[src/rtl/seg7_pkg.sv]
// Shared seven-segment constants: hex glyph table, blank codes, scan FSM states.
// Segment codes are active-low, bit order gfedcba.
package seg7_pkg;

  localparam logic [6:0] SEG_OFF = 7'h7F;
  localparam logic [7:0] AN_OFF  = 8'hFF;

  localparam logic [0:0] GUARD_S = 1'b0;
  localparam logic [0:0] DRIVE_S = 1'b1;

  localparam logic [15:0][6:0] HEX_SEG = {
    7'h0E, 7'h06, 7'h21, 7'h46,
    7'h03, 7'h08, 7'h10, 7'h00,
    7'h78, 7'h02, 7'h12, 7'h19,
    7'h30, 7'h24, 7'h79, 7'h40
  };

  function automatic logic [6:0] hex_seg(input logic [3:0] n);
    return HEX_SEG[n];
  endfunction

endpackage

[src/rtl/hex_display_scanner_if.sv]
// Control and display bundle between the adder datapath and the scanner.
// The master side drives the value/strobes; the scanner owns the display pins.
interface hex_display_scanner_if;

  logic [31:0] value;
  logic        load;
  logic        enable;
  logic        blank_lz;
  logic [6:0]  seg;
  logic [7:0]  an;
  logic [2:0]  digit_idx;
  logic        frame_done;

  modport master (
    output value, load, enable, blank_lz,
    input  seg, an, digit_idx, frame_done
  );

  modport slave (
    input  value, load, enable, blank_lz,
    output seg, an, digit_idx, frame_done
  );

endinterface

[src/rtl/hex_to_seg7.sv]
// Combinational hex nibble to active-low seven-segment glyph.
// Shared by every display block in the slice.
module hex_to_seg7
  import seg7_pkg::*;
(
  input  logic [3:0] nib,
  output logic [6:0] seg
);

  assign seg = hex_seg(nib);

endmodule

[src/rtl/hex_display_scanner.sv]
// Time-multiplexed 8-digit hex scanner with snapshot shadow/display registers.
// The shown word only changes at frame boundaries so digits never tear.
module hex_display_scanner
  import seg7_pkg::*;
#(
  parameter int DIV   = 50000,
  parameter int GUARD = 500,
  parameter int CW    = 16
) (
  input  logic clk,
  input  logic rst,
  hex_display_scanner_if.slave bus
);

  logic [31:0]   shadow;
  logic [31:0]   disp;
  logic [CW-1:0] pre;
  logic [2:0]    idx;
  logic [0:0]    state;
  logic [6:0]    seg_q;
  logic [7:0]    an_q;
  logic          fd_q;

  logic [31:0] hi;
  logic [6:0]  glyph;
  logic        blank;
  logic        slot_end;
  logic        guard_end;

  // hi holds the current nibble and everything above it
  assign hi        = disp >> {idx, 2'b00};
  assign blank     = bus.blank_lz && (idx != 3'd0) && (hi == 32'd0);
  assign slot_end  = (pre == CW'(DIV - 1));
  assign guard_end = (pre == CW'(GUARD - 1));

  hex_to_seg7 u_dec (
    .nib (hi[3:0]),
    .seg (glyph)
  );

  always_ff @(posedge clk) begin
    if (rst) begin
      shadow <= '0;
      disp   <= '0;
      pre    <= '0;
      idx    <= '0;
      state  <= GUARD_S;
      an_q   <= AN_OFF;
      seg_q  <= SEG_OFF;
      fd_q   <= 1'b0;
    end else begin
      if (fd_q)
        disp <= shadow;
      if (bus.load)
        shadow <= bus.value;
      if (!bus.enable) begin
        pre   <= '0;
        idx   <= '0;
        state <= GUARD_S;
        an_q  <= AN_OFF;
        seg_q <= SEG_OFF;
        fd_q  <= 1'b0;
      end else begin
        pre  <= slot_end ? '0 : pre + CW'(1);
        fd_q <= slot_end && (idx == 3'd7);
        case (state)
          DRIVE_S: begin
            an_q  <= ~(8'd1 << idx);
            seg_q <= blank ? SEG_OFF : glyph;
            if (slot_end) begin
              state <= GUARD_S;
              idx   <= idx + 3'd1;
            end
          end
          default: begin
            an_q  <= AN_OFF;
            seg_q <= SEG_OFF;
            if (guard_end)
              state <= DRIVE_S;
          end
        endcase
      end
    end
  end

  assign bus.seg        = seg_q;
  assign bus.an         = an_q;
  assign bus.digit_idx  = idx;
  assign bus.frame_done = fd_q;

endmodule

[src/flat_wrapper.sv]
// flat-port wrapper written by rule: the top's interface ports become plain ports
module hex_display_scanner_flat import seg7_pkg::*;
#(
  parameter int DIV   = 50000,
  parameter int GUARD = 500,
  parameter int CW    = 16
)
  (clk, rst, bus_value, bus_load, bus_enable, bus_blank_lz, bus_seg, bus_an, bus_digit_idx, bus_frame_done);
  hex_display_scanner_if bus_i ();
  input  logic clk;
  input  logic rst;
  input wire logic [$bits(bus_i.value)-1:0] bus_value;
  input wire logic [$bits(bus_i.load)-1:0] bus_load;
  input wire logic [$bits(bus_i.enable)-1:0] bus_enable;
  input wire logic [$bits(bus_i.blank_lz)-1:0] bus_blank_lz;
  output wire logic [$bits(bus_i.seg)-1:0] bus_seg;
  output wire logic [$bits(bus_i.an)-1:0] bus_an;
  output wire logic [$bits(bus_i.digit_idx)-1:0] bus_digit_idx;
  output wire logic [$bits(bus_i.frame_done)-1:0] bus_frame_done;
  assign bus_i.value = bus_value;
  assign bus_i.load = bus_load;
  assign bus_i.enable = bus_enable;
  assign bus_i.blank_lz = bus_blank_lz;
  assign bus_seg = bus_i.seg;
  assign bus_an = bus_i.an;
  assign bus_digit_idx = bus_i.digit_idx;
  assign bus_frame_done = bus_i.frame_done;
  hex_display_scanner #(.DIV(DIV), .GUARD(GUARD), .CW(CW)) u_core (.clk(clk), .rst(rst), .bus(bus_i));
endmodule
[config.mk]
export PLATFORM = asap7
export DESIGN_NAME = hex_display_scanner_flat
export DESIGN_NICKNAME = d
export VERILOG_FILES = /design/src/rtl/seg7_pkg.sv /design/src/rtl/hex_display_scanner_if.sv /design/src/rtl/hex_to_seg7.sv /design/src/rtl/hex_display_scanner.sv /design/src/flat_wrapper.sv
export SDC_FILE = /design/constraint.sdc
export NUM_CORES = 1
export LEC_CHECK = 0
export ABC_AREA = 1
export BUFFER_PORTS_ARGS = -buffer_cell BUFx2_ASAP7_75t_R
export CORE_UTILIZATION = 45
export CORNER = TC
export DETAILED_ROUTE_END_ITERATION = 7
export PLACE_DENSITY_LB_ADDON = 0.1
export RECOVER_POWER = 100
export SETUP_SLACK_MARGIN = 15.0
export SYNTH_ARGS = -nofsm -noshare
export SYNTH_HDL_FRONTEND = slang
export SYNTH_HIERARCHICAL = 1
export SYNTH_MINIMUM_KEEP_SIZE = 0
export SYNTH_SLANG_ARGS = --single-unit
[constraint.sdc]
# times in ps, capacitances in fF
create_clock -name clk -period 370 [get_ports clk]
set_input_delay 74 -clock clk [delete_from_list [all_inputs] [get_ports clk]]
set_output_delay 74 -clock clk [all_outputs]
set_load 10 [all_outputs]
[asap7_excerpts/config.mk]
# From asap7/config.mk (excerpt)
# The design's config.mk overrides what is set with ?=.
export DONT_USE_CELLS          = *x1p*_ASAP7* *xp*_ASAP7*
export DONT_USE_CELLS          += SDF* ICG*
export IO_PLACER_H             ?= M4
export IO_PLACER_V             ?= M5
export MIN_ROUTING_LAYER       ?= M2
export MIN_CLK_ROUTING_LAYER   ?= M4
export MAX_ROUTING_LAYER       ?= M7
[asap7_excerpts/tech.lef]
# From asap7/lef/asap7_tech_1x_201209.lef (excerpt)
LAYER M2
  TYPE ROUTING ;
  DIRECTION HORIZONTAL ;
  WIDTH 0.018 ;
  PITCH 0.045 0.036 ;
END M2
LAYER M3
  TYPE ROUTING ;
  DIRECTION VERTICAL ;
  PITCH 0.036 ;
  WIDTH 0.018 ;
END M3
LAYER M4
  TYPE ROUTING ;
  DIRECTION HORIZONTAL ;
  PITCH 0.048 ;
  WIDTH 0.024 ;
END M4
LAYER M5
  TYPE ROUTING ;
  DIRECTION VERTICAL ;
  PITCH 0.048 ;
  WIDTH 0.024 ;
END M5
LAYER M6
  TYPE ROUTING ;
  DIRECTION HORIZONTAL ;
  PITCH 0.064 ;
  WIDTH 0.032 ;
END M6
LAYER M7
  TYPE ROUTING ;
  DIRECTION VERTICAL ;
  PITCH 0.064 ;
  WIDTH 0.032 ;
  TYPE ROUTING ;
  DIRECTION VERTICAL ;
END M7
# From asap7/lef/asap7sc7p5t_28_R_1x_220121a.lef (excerpt)
SITE asap7sc7p5t
  CLASS CORE ;
  SIZE 0.054 BY 0.270 ;
END asap7sc7p5t
[asap7_excerpts/setRC.tcl]
# From asap7/setRC.tcl (excerpt)
# kohm/um and fF/um, for estimates until the routed wires are extracted.
set_layer_rc -layer M2 -resistance 4.62311E-02 -capacitance 1.84542E-01
set_layer_rc -layer M3 -resistance 3.63251E-02 -capacitance 1.53955E-01
set_layer_rc -layer M4 -resistance 2.03083E-02 -capacitance 1.89434E-01
set_layer_rc -layer M5 -resistance 1.93005E-02 -capacitance 1.71593E-01
set_layer_rc -layer M6 -resistance 1.18619E-02 -capacitance 1.76146E-01
set_layer_rc -layer M7 -resistance 1.25311E-02 -capacitance 1.47030E-01
set_wire_rc -signal -resistance 3.23151E-02 -capacitance 1.73323E-01
set_wire_rc -clock -resistance 5.13971E-02 -capacitance 1.44549E-01
[asap7_excerpts/cells.lib]
/* An excerpt, not the whole library; the values are those that the flow read. Cells: for some kinds
   of gate, the type with the most instances after synthesis (run 1). Some cells of the worst setup
   path after synthesis (run 1) are included. Delay tables are given for some arcs of that path. All
   files have the units and conditions of the first. Other cells, attributes and tables are omitted.
   */
/* asap7/lib/NLDM/asap7sc7p5t_AO_RVT_TT_nldm_211120.lib.gz */
library (asap7sc7p5t_AO_RVT_TT_nldm_211120) {
  delay_model : table_lookup;
  capacitive_load_unit (1,ff);
  leakage_power_unit : "1pW";
  time_unit : "1ps";
  voltage_unit : "1V";
  nom_temperature : 25;
  nom_voltage : 0.7;
  operating_conditions (PVT_0P7V_25C) {
    process : 1;
    temperature : 25;
    voltage : 0.7;
  }
  cell (AOI21x1_ASAP7_75t_R) {
    area : 0.11664;
    leakage_power () {
      value : 126.959;
    }
    pin (Y) {
      direction : output;
      function : "(!A1 * !B) + (!A2 * !B)";
      max_capacitance : 23.04;
    }
    pin (A1) {
      direction : input;
      capacitance : 1.11252;
    }
    pin (A2) {
      direction : input;
      capacitance : 0.963289;
    }
    pin (B) {
      direction : input;
      capacitance : 1.13437;
    }
  }
}
/* asap7/lib/NLDM/asap7sc7p5t_INVBUF_RVT_TT_nldm_220122.lib.gz */
library (asap7sc7p5t_INVBUF_RVT_TT_nldm_211120) {
  lu_table_template (delay_template_7x7_x1) {
    variable_1 : input_net_transition;
    variable_2 : total_output_net_capacitance;
  }
  cell (INVx1_ASAP7_75t_R) {
    area : 0.04374;
    leakage_power () {
      value : 51.1588;
    }
    pin (Y) {
      direction : output;
      function : "!A";
      max_capacitance : 46.08;
    }
    pin (A) {
      direction : input;
      capacitance : 0.619928;
    }
  }
  cell (INVx5_ASAP7_75t_R) {
    area : 0.10206;
    pin (Y) {
      direction : output;
      function : "!A";
      max_capacitance : 184.32;
      timing () {
        related_pin : "A";
        timing_sense : negative_unate;
        timing_type : combinational;
        cell_fall (delay_template_7x7_x1) {
          index_1 ("5, 10, 20, 40, 80, 160, 320");
          index_2 ("2.88, 5.76, 11.52, 23.04, 46.08, 92.16, 184.32");
          values ( \
            "5.39867, 7.35245, 11.1407, 18.7391, 33.7975, 63.9166, 124.243", \
            "6.9175, 9.04748, 12.8291, 20.3205, 35.5168, 65.5972, 125.824", \
            "8.99907, 11.9048, 16.3926, 24.0205, 38.9911, 69.0751, 129.361", \
            "11.7272, 15.7942, 21.9666, 31.1393, 46.2684, 76.5042, 136.898", \
            "15.1485, 20.7386, 29.2722, 41.9583, 60.3366, 90.7784, 150.925", \
            "19.4751, 27.2404, 38.8749, 56.4584, 81.9166, 119.241, 180.032", \
            "24.3913, 35.0684, 51.1688, 75.0893, 110.139, 161.462, 236.435" \
          );
        }
      }
    }
    pin (A) {
      direction : input;
      capacitance : 2.90749;
    }
  }
}
/* asap7/lib/NLDM/asap7sc7p5t_OA_RVT_TT_nldm_211120.lib.gz */
library (asap7sc7p5t_OA_RVT_TT_nldm_211120) {
  cell (OA21x2_ASAP7_75t_R) {
    area : 0.10206;
    leakage_power () {
      value : 177.822;
    }
    pin (Y) {
      direction : output;
      function : "(A1 * B) + (A2 * B)";
      max_capacitance : 92.16;
    }
    pin (A1) {
      direction : input;
      capacitance : 0.554684;
    }
    pin (A2) {
      direction : input;
      capacitance : 0.584891;
    }
    pin (B) {
      direction : input;
      capacitance : 0.572654;
    }
  }
}
/* asap7/lib/NLDM/asap7sc7p5t_SEQ_RVT_TT_nldm_220123.lib */
library (asap7sc7p5t_SEQ_RVT_TT_nldm_220123) {
  cell (DFFHQNx1_ASAP7_75t_R) {
    area : 0.2916;
    leakage_power () {
      value : 229.737;
    }
    pin (QN) {
      direction : output;
      function : "IQN";
      max_capacitance : 46.08;
    }
    pin (CLK) {
      direction : input;
      capacitance : 0.474736;
    }
    pin (D) {
      direction : input;
      capacitance : 0.558822;
    }
    ff (IQN,IQNN) {
      clocked_on : "CLK";
      next_state : "!D";
    }
  }
}
/* asap7/lib/NLDM/asap7sc7p5t_SIMPLE_RVT_TT_nldm_211120.lib.gz */
library (asap7sc7p5t_SIMPLE_RVT_TT_nldm_211120) {
  lu_table_template (delay_template_7x7_x1) {
    variable_1 : input_net_transition;
    variable_2 : total_output_net_capacitance;
  }
  cell (AND2x2_ASAP7_75t_R) {
    area : 0.08748;
    pin (Y) {
      direction : output;
      function : "(A * B)";
      max_capacitance : 92.16;
      timing () {
        related_pin : "A";
        timing_sense : positive_unate;
        timing_type : combinational;
        cell_rise (delay_template_7x7_x1) {
          index_1 ("5, 10, 20, 40, 80, 160, 320");
          index_2 ("1.44, 2.88, 5.76, 11.52, 23.04, 46.08, 92.16");
          values ( \
            "19.6216, 23.2398, 29.5261, 41.2692, 64.2117, 109.877, 201.055", \
            "20.8447, 24.452, 30.7625, 42.4974, 65.4453, 111.108, 202.296", \
            "23.1758, 26.7769, 33.0713, 44.8158, 67.7661, 113.436, 204.627", \
            "27.0086, 30.6699, 37.0588, 48.8393, 71.7961, 117.465, 208.665", \
            "32.5151, 36.3332, 42.7729, 54.6231, 77.6868, 123.309, 214.527", \
            "39.8193, 43.8073, 50.371, 62.3047, 85.3801, 131.204, 222.435", \
            "48.5292, 52.9211, 59.8554, 71.9447, 95.0165, 140.764, 232.079" \
          );
        }
      }
    }
    pin (A) {
      direction : input;
      capacitance : 0.483326;
    }
    pin (B) {
      direction : input;
      capacitance : 0.526322;
    }
  }
  cell (NAND2x1_ASAP7_75t_R) {
    area : 0.08748;
    leakage_power () {
      value : 91.2355;
    }
    pin (Y) {
      direction : output;
      function : "(!A) + (!B)";
      max_capacitance : 46.08;
      timing () {
        related_pin : "A";
        timing_sense : negative_unate;
        timing_type : combinational;
        cell_rise (delay_template_7x7_x1) {
          index_1 ("5, 10, 20, 40, 80, 160, 320");
          index_2 ("0.72, 1.44, 2.88, 5.76, 11.52, 23.04, 46.08");
          values ( \
            "10.3771, 13.3413, 19.1228, 30.5845, 53.379, 98.8811, 189.833", \
            "12.0925, 15.154, 20.9162, 32.3863, 55.2153, 100.62, 191.583", \
            "15.7507, 18.7545, 24.5881, 36.0576, 58.8838, 104.254, 195.214", \
            "21.3315, 25.3203, 32.1452, 43.7216, 66.2966, 111.945, 202.613", \
            "29.1912, 34.8475, 43.9521, 58.3469, 81.6269, 126.7, 217.199", \
            "40.4332, 48.1528, 60.5689, 80.4883, 110.823, 157.212, 247.532", \
            "57.4361, 67.6185, 84.5849, 111.54, 153.242, 214.379, 309.309" \
          );
        }
      }
    }
    pin (A) {
      direction : input;
      capacitance : 0.990183;
    }
    pin (B) {
      direction : input;
      capacitance : 0.990331;
    }
  }
}
## Cells and area after synthesis (run 1), for the excerpt's cell types

Instances and area:

| cell | count | area of all instances (sq um) |
|---|---|---|
| DFFHQNx1 | 100 | 29.160 |
| NAND2x1 | 95 | 8.311 |
| INVx1 | 88 | 3.849 |
| OA21x2 | 77 | 7.859 |
| AOI21x1 | 43 | 5.016 |
| AND2x2 | 11 | 0.962 |
| INVx5 | 2 | 0.204 |
| other types (26) | 201 | 21.739 |
| all cells | 617 | 77.099 |

## Slew, load and delay along the worst setup path after synthesis (run 1)

Ideal clock, no wire load.

| start of the path | value |
|---|---|
| path type | flip-flop to flip-flop |
| launch clock arrival | 0.0 ps |

Arcs:

| cell | pins | transitions | input slew (ps) | load (fF) | arc delay (ps) |
|---|---|---|---|---|---|
| DFFHQNx1 | CLK to QN | rise to rise | 0.0 | 2.34 | 55.0 |
| BUFx12f | A to Y | rise to rise | 32.6 | 12.76 | 26.4 |
| INVx6 | A to Y | rise to fall | 15.6 | 11.21 | 13.4 |
| BUFx12f | A to Y | fall to fall | 16.3 | 21.01 | 25.9 |
| NOR2x1 | B to Y | fall to rise | 18.3 | 0.95 | 12.9 |
| OAI21x1 | A2 to Y | rise to fall | 16.4 | 1.15 | 11.8 |
| NAND3x1 | C to Y | fall to rise | 15.6 | 1.58 | 21.7 |
| AND2x2 | A to Y | rise to rise | 29.5 | 1.20 | 24.4 |
| BUFx6f | A to Y | rise to rise | 11.2 | 8.01 | 20.9 |
| INVx5 | A to Y | rise to fall | 16.0 | 4.12 | 9.3 |
| OAI21x1 | A2 to Y | fall to rise | 9.8 | 1.87 | 16.1 |
| NAND3x1 | A to Y | rise to fall | 24.5 | 1.94 | 15.8 |
| NAND2x1 | A to Y | fall to rise | 20.7 | 0.62 | 15.5 |
| INVx1 | A to Y | rise to fall | 15.1 | 0.95 | 9.9 |
| NAND2x1 | A to Y | fall to rise | 10.5 | 0.56 | 11.6 |

| end of the path | value |
|---|---|
| data arrival time | 290.5 ps |
| required time | 348.5 ps |
| path slack | 58.0 ps |

==> flow_summary.toml, run 1 <==
[cells_and_area]
post-route-cell-area_um2 = 83.3
diodes = 0
fillers = 937
finalNonFillerCells = 762
final_layout_size_suffix_gt1_frac = 0.305
fin_nets = 698
fin_util = 0.494
syn_to_final_growth_pct = 8.02

[cts]
cts_tree = "built"
path_clk_slew_ps = 30
cts_num_sinks = 100
numCtsBuffers = 9
cts.path.max_buffers = 2
cts_root_buf = "BUFx4"
hold_buffers = 0
htreeDepth = 3
insertion_delay_ps = 67

[power]
peakVddDrop_mv = 1.94
switching_share = 0.230
p_comb_frac = 0.072
p_clk_frac = 0.357
power_density_nw_per_um2 = 6890
leakage_nw = 79.6
seq_power_share = 0.571
p_sw_w = 0.000132
p_int_w = 0.000442

[floorplan]
start_util = 0.457
die_x_um = 15.1
die_area_um2 = 228
die_h_um = 15.1
rows = 48
ioPinCount = 56
design.core.area_um2 = 169

[run]
drv_cap = 0

[grt]
grt_overflow = 0
grt_pass1_wl_um = 2220
grt_usage = 0.0752
grt_start_max_net_pins = 51
grt_pass1_vias = 4705

[timing]
finalSetupTns_ps = 0
hold_violations = 0
max_freq_mhz = 2880
layout_min_cycle_time_ps = 347
whs_ps = 24.5
finalCritPeriodShare = 0.937
setup_viol = 0
slew_violations = 0
rsz0062_at_grt = "no"
worst_pin_slew_ps = 183
relSlewSlack = 0.429
finClkSkew_ps = 4.83

[route]
ant_nets = 0
num_vias = 4803
wl_per_cell_um = 1.74
drt_iter0_markers = 159
drt-vias-per-instance = 6.30
wirelength_um = 1330
route.detailed.drc = 0
firstDrtPassIters = 3

[yosys]
synth_area_per_cell_um2 = 0.125
yosysSeqAreaShare = 0.378
netlist_instances = 617
synth_top_area_frac = 0.378
ys_types = 33
synth.area.top_cells = "DFFHQNx1 38%, NAND2x1 11%, OA21x2 10%"
ys_ff_latch = 100
syn_area_um2 = 77.1
synth_fp_nets = 654
synth_area_leader_cell = "DFFHQNx1"
ys_warn_count = 34

[placement]
port_buffers = 55
dp.cells = 744
dp_hpwl_um = 1000
place.gp.congestion = 0.556
place_area_um2 = 81.1

[critical_path]
path_max_fanout = 9
startpoint_type = "flop"
crit_path_end_kind = "output pin"
worstSetupPathType = "reg2out"
endpoint = "bus_digit_idx[2]"
r2r-end = "u_core/bus.seg[4]"
ff2ff_setup_slack_ps = 26
critPathLaunch = "u_core/bus.digit_idx[2]"
r2r-start = "u_core/bus.digit_idx[0]"
cp.arrival_ps = 273
required_ps = 296
r2r_cells = 10

[worst_hold_path]
hold_class = "in2reg"
hp-start = "bus_value[19]"

[run_status]
status = "completed"
-- sequential cells by signal, indices dropped and copies added, names as in the netlist --
signal                 flops
u_core/bus.an              8
u_core/bus.digit_idx       3
u_core/bus.frame_done      1
u_core/bus.seg             7
u_core/disp               32
u_core/pre                16
u_core/shadow             32
u_core/state               1
-- metal layers --
metal / vias to the layer above / global-route usage / wire length [um]
M7: - / 0 / 0
M6: 0 / 0 / 0
M5: 0 / 0.0252 / 45
M4: 48 / 0.0214 / 69
M3: 143 / 0.139 / 613
M2: 2543 / 0.182 / 600
M1: 2069 / - / -
-- synthesized netlist by cell type --
| master | count |
|---|---|
| OR3x1 | 9 |
| AND3x1 | 16 |
| AND2x2 | 11 |
| DFFHQNx1 | 100 |
| AOI21x1 | 43 |
| INVx5 | 2 |
| INVx1 | 88 |
| XOR2x2 | 3 |
| OR5x1 | 1 |
| NAND2x2 | 4 |
| OA21x2 | 77 |
| OR4x1 | 3 |
| AOI22x1 | 4 |
| NAND3x1 | 11 |
| NOR3x1 | 4 |
| BUFx12f | 5 |
| OAI22x1 | 2 |
| AO21x1 | 21 |
| AND4x1 | 2 |
| NAND2x1 | 95 |
| NAND3x2 | 1 |
| BUFx5 | 1 |
| OAI21x1 | 27 |
| OA211x2 | 12 |
| BUFx3 | 4 |
| NOR2x1 | 36 |
| BUFx6f | 4 |
| NOR2x2 | 1 |
| INVx4 | 1 |
| OR2x2 | 4 |
| INVx2 | 4 |
| INVx6 | 1 |
| BUFx2 | 20 |
-- area by class of cell --
class | instances | area (um^2) | share of cell area
timing repair buffer | 67 | 5.18 | 0.0621
clock buffer | 13 | 1.75 | 0.0210
inverter | 96 | 4.48 | 0.0537
clock inverter | 3 | 0.292 | 0.00350
sequential | 100 | 29.2 | 0.350
multi-input combinational | 387 | 39.6 | 0.476
tap | 96 | 2.80 | 0.0336
-- logic make-up (layout without fill, tap and decap cells) --
| logic type | after synthesis | in the layout | share of synthesized area |
|---|---|---|---|
| xor+xnor | 3 | 3 | 0.00624 |
| buf+inv | 130 | 179 | 0.108 |
| compound gates | 186 | 186 | 0.261 |
| simple gates | 198 | 198 | 0.247 |
| flops | 100 | 100 | 0.378 |
-- layout by cell type, fill, tap and decap left out, types with 2 or more instances in the layout --
cell type,n
DFFHQNx1,100
NAND2x1,95
INVx1,89
OA21x2,77
BUFx2,60
AOI21x1,43
NOR2x1,36
OAI21x1,27
AO21x1,21
AND3x1,16
OA211x2,12
NAND3x1,11
AND2x2,11
BUFx4,9
OR3x1,9
BUFx3,6
OR2x2,4
NAND2x2,4
AOI22x1,4
NOR3x1,4
INVx5,3
INVx2,3
OR4x1,3
XOR2x2,3
BUFx10,2
INVx6,2
AND4x1,2
OAI22x1,2
-- worst min path at each step --
stage,slack (ps),endpoint,cells after the start
6_report,25,u_core/shadow[19],2
3_5_place_dp,57,u_core/disp[1],1
4_1_cts,23,u_core/shadow[26],2
3_3_place_gp,56,u_core/disp[1],1
2_1_floorplan,53,u_core/disp[7],1
5_1_grt,18,u_core/shadow[13],2
-- power groups by stage --
stage / Clock (W) / Sequential (W) / Combinational [W]
floorplan: 0 / 0.000341 / 0.0000325
global placement: 0 / 0.000342 / 0.0000410
detailed placement: 0 / 0.000342 / 0.0000412
CTS: 0.000209 / 0.000328 / 0.0000414
global route: 0.000218 / 0.000328 / 0.0000438
finish: 0.000205 / 0.000328 / 0.0000411
-- stage by stage --
| stage | setup WS, ps | total power (W) |
|---|---|---|
| after floorplan | 58.0 | 0.000374 |
| after global placement | 23.4 | 0.000383 |
| after detailed placement | 18.6 | 0.000383 |
| after CTS | 18.2 | 0.000578 |
| after global routing | 11.0 | 0.000590 |
| final | 23.1 | 0.000574 |
-- timing repair --
action                     CTS  global route
setup endpoints to repair    0             8
gates resized for setup      0             1
setup buffers                0             2
-- worst max-delay path, cell delays in order, from the launching register on --
cell and delay [ps]:
DFFHQNx1 85, INVx2 39, BUFx3 36, BUFx2 43
(Power assumes the default switching activity.)
==> run 2, diff against run 1 <==
- ABC_AREA: 1 -> default
- SYNTH_HIERARCHICAL: 1 -> default
- SYNTH_MINIMUM_KEEP_SIZE: 0 -> default
==> run 2 against run 1 <==
Net effect: power down 1.9%; clock power down 2%; largest power group unchanged; core utilization grew 1.6 points; synthesized cell count is 9.7% lower; sequential share of layout area rose by 3.1 points; final cell count shrank 8.4%; critical path type is now reg2reg; combinational power decreased by 15%; design area fell by 8.1%; non-clock buffer count is the same; hold slack lost 0.40 ps; critical path depth increased by 4; die area fell by 8.9%.
==> flow_summary.toml, run 2 <==
[power]
seq_power_share = 0.580
peakVddDrop_mv = 3.02
p_int_w = 0.000440
p_comb_frac = 0.062
p_sw_w = 0.000123
leakage_nw = 74.0
power_density_nw_per_um2 = 7350
switching_share = 0.218
p_clk_frac = 0.357

[floorplan]
ioPinCount = 56
start_util = 0.461
die_h_um = 14.4
die_area_um2 = 207
die_x_um = 14.4
rows = 45
design.core.area_um2 = 150

[grt]
grt_usage = 0.0671
grt_pass1_vias = 4137
grt_start_max_net_pins = 65
grt_pass1_wl_um = 1870
grt_overflow = 0

[placement]
place_area_um2 = 74.6
place.gp.congestion = 0.564
dp_hpwl_um = 828
pre_cts_slack_ps = 23.3
port_buffers = 55

[timing]
finalSetupTns_ps = 0
hold_violations = 0
worst_pin_slew_ps = 178
setup_viol = 0
finClkSkew_ps = 4.85
rsz0062_at_grt = "no"
setup_ws_ps = 22.6
slew_violations = 0
layout_min_cycle_time_ps = 347
relSlewSlack = 0.444
finalCritPeriodShare = 0.939
whs_ps = 24.1
max_freq_mhz = 2880

[cts]
cts_num_sinks = 100
cts_tree = "built"
path_clk_slew_ps = 28
cts.path.max_buffers = 2
cts_root_buf = "BUFx4"
numCtsBuffers = 9
insertion_delay_ps = 66
hold_buffers = 0
htreeDepth = 3

[route]
wl_per_cell_um = 1.62
drt_iter0_markers = 95
num_vias = 4652
drt-vias-per-instance = 6.66
wirelength_um = 1130
firstDrtPassIters = 4
route.detailed.drc = 0
ant_nets = 0

[critical_path]
crit_family = "simple AND/OR/NAND/NOR gates"
slowest_stage = "DFFHQNx1"
crit_buf_inv = 0
r2r-end = "u_core.pre[15]"
ff2ff_setup_slack_ps = 23
startpoint_type = "flop"
worstSetupPathType = "reg2reg"
crit_path_end_kind = "flop"
required_ps = 427
r2r-start = "u_core.pre[6]"
crit_chain = "OR4x1 > OR4x1 > OR3x1 > OR3x1 > OR2x2 > XOR2x2 > AND2x4"
cp.arrival_ps = 405
path_max_fanout = 5
r2r_cells = 7
critPathMaxStageDelay_ps = 69

[yosys]
synth_area_per_cell_um2 = 0.124
synthTopCellsByCount = "100 x DFFHQNx1, 96 x INVx1, 78 x NAND2x1, 69 x OA211x2, 31 x BUFx2"
yosysSeqAreaShare = 0.421
synth.area.top_cells = "DFFHQNx1 42%, OA211x2 12%, NAND2x1 9.9%"
ys_ff_latch = 100
synth_xor_area_frac = 0.0139
synth_compound_area_frac = 0.216
syn_area_um2 = 69.2
synth_top_area_frac = 0.421
synth.most_common_cell = "DFFHQNx1"
ys_types = 30
synthSimpleGateAreaFrac = 0.253
synth_area_leader_cell = "DFFHQNx1"
synth_comb_area_leader = "simple AND/OR/NAND/NOR gates"
synthAdderAreaFrac = 0.00190
synth_fp_nets = 594
postSynth.asyncResetShare = 0
ys.flop_type = "DFFHQNx1"
ys_warn_count = 1
netlist_instances = 557

[cells_and_area]
largest_registers = "u_core.disp x32, u_core.shadow x32, u_core.pre x16"
fillers = 805
diodes = 0
post-route-cell-area_um2 = 76.5
fin_nets = 640
syn_to_final_growth_pct = 10.6
final_layout_size_suffix_gt1_frac = 0.339
final_common_cell = "DFFHQNx1"
final_cell_mix = "99 x DFFHQNx1, 96 x INVx1, 78 x NAND2x1"

[worst_hold_path]
hold_class = "in2reg"
whs_path_depth = 2
min_to = "u_core.pre[0]"
hp-start = "bus_enable"

[run_status]
status = "completed"

[run]
drv_cap = 0
## run 2: cell types whose count changed in the layout (fill, tap and decap cells not counted), moves of 10 or more
cell	delta
AND3x1	+11
NAND3x1	-11
OA21x2	-72
AND4x1	+10
OAI21x1	-23
NAND2x1	-17
NOR2x1	-27
OA211x2	+57
AND2x2	+16
AOI21x1	-43
## run 2: cell families (layout without fill, tap and decap cells)
kind of cell | Yosys count | in the layout
adder cells (fa/ha/maj) | 1 | 1
XOR/XNOR | 6 | 6
AND/OR/NAND/NOR | 194 | 194
AO/OA/AOI/OAI | 128 | 128
flip-flops | 100 | 100
buffers and inverters | 128 | 179
## run 2: layout make-up
class	instances	area, um^2	share of cell area
clock inverters	1	0.102	0.00133
flip-flops and latches	100	29.2	0.381
clock buffers	15	1.94	0.0253
well taps	90	2.62	0.0343
multi-input cells	329	33.5	0.438
inverters	96	4.20	0.0549
repair buffers	67	5.00	0.0653
## run 2: worst max path at each step
stage                            startpoint                to  cells after the start
detailed placement            u_core.pre[6]    u_core.pre[15]                      7
CTS                           u_core.pre[0]    u_core.pre[15]                      7
finish                        u_core.pre[6]    u_core.pre[15]                      7
floorplan                     u_core.pre[0]    u_core.pre[15]                      8
global placement              u_core.pre[0]    u_core.pre[15]                      7
global route        u_core.bus.digit_idx[1]  bus_digit_idx[1]                      3
## run 2: metal layers
| metal | global-route usage | vias up | wire [um] |
|---|---|---|---|
| M7 | 0 | - | 0 |
| M6 | 0 | 0 | 0 |
| M5 | 0.0282 | 0 | 40 |
| M4 | 0.0222 | 39 | 81 |
| M3 | 0.122 | 205 | 516 |
| M2 | 0.158 | 2435 | 489 |
| M1 | - | 1973 | - |
## run 2: power by group through the flow
| stage | clock, W | sequential, W | combinational [W] |
|---|---|---|---|
| 5_1_grt | 0.000215 | 0.000327 | 0.0000375 |
| 4_1_cts | 0.000206 | 0.000327 | 0.0000353 |
| 2_1_floorplan | 0 | 0.000340 | 0.0000270 |
| 3_5_place_dp | 0 | 0.000340 | 0.0000352 |
| 6_report | 0.000201 | 0.000327 | 0.0000351 |
| 3_3_place_gp | 0 | 0.000340 | 0.0000349 |
## run 2: stage by stage
stage,power [W],std cells,util
5_1_grt,0.000579,698,0.509
4_1_cts,0.000568,697,0.510
2_1_floorplan,0.000367,557,-
3_3_place_gp,0.000375,681,0.497
3_5_place_dp,0.000376,681,0.497
6_report,0.000563,698,0.509
## run 2: repair_timing
| item | in CTS | in global routing |
|---|---|---|
| hold endpoints to repair | 0 | 0 |
| setup buffers | 0 | 1 |
| resized for setup | 0 | 1 |
| endpoints found under the setup margin | 0 | 1 |
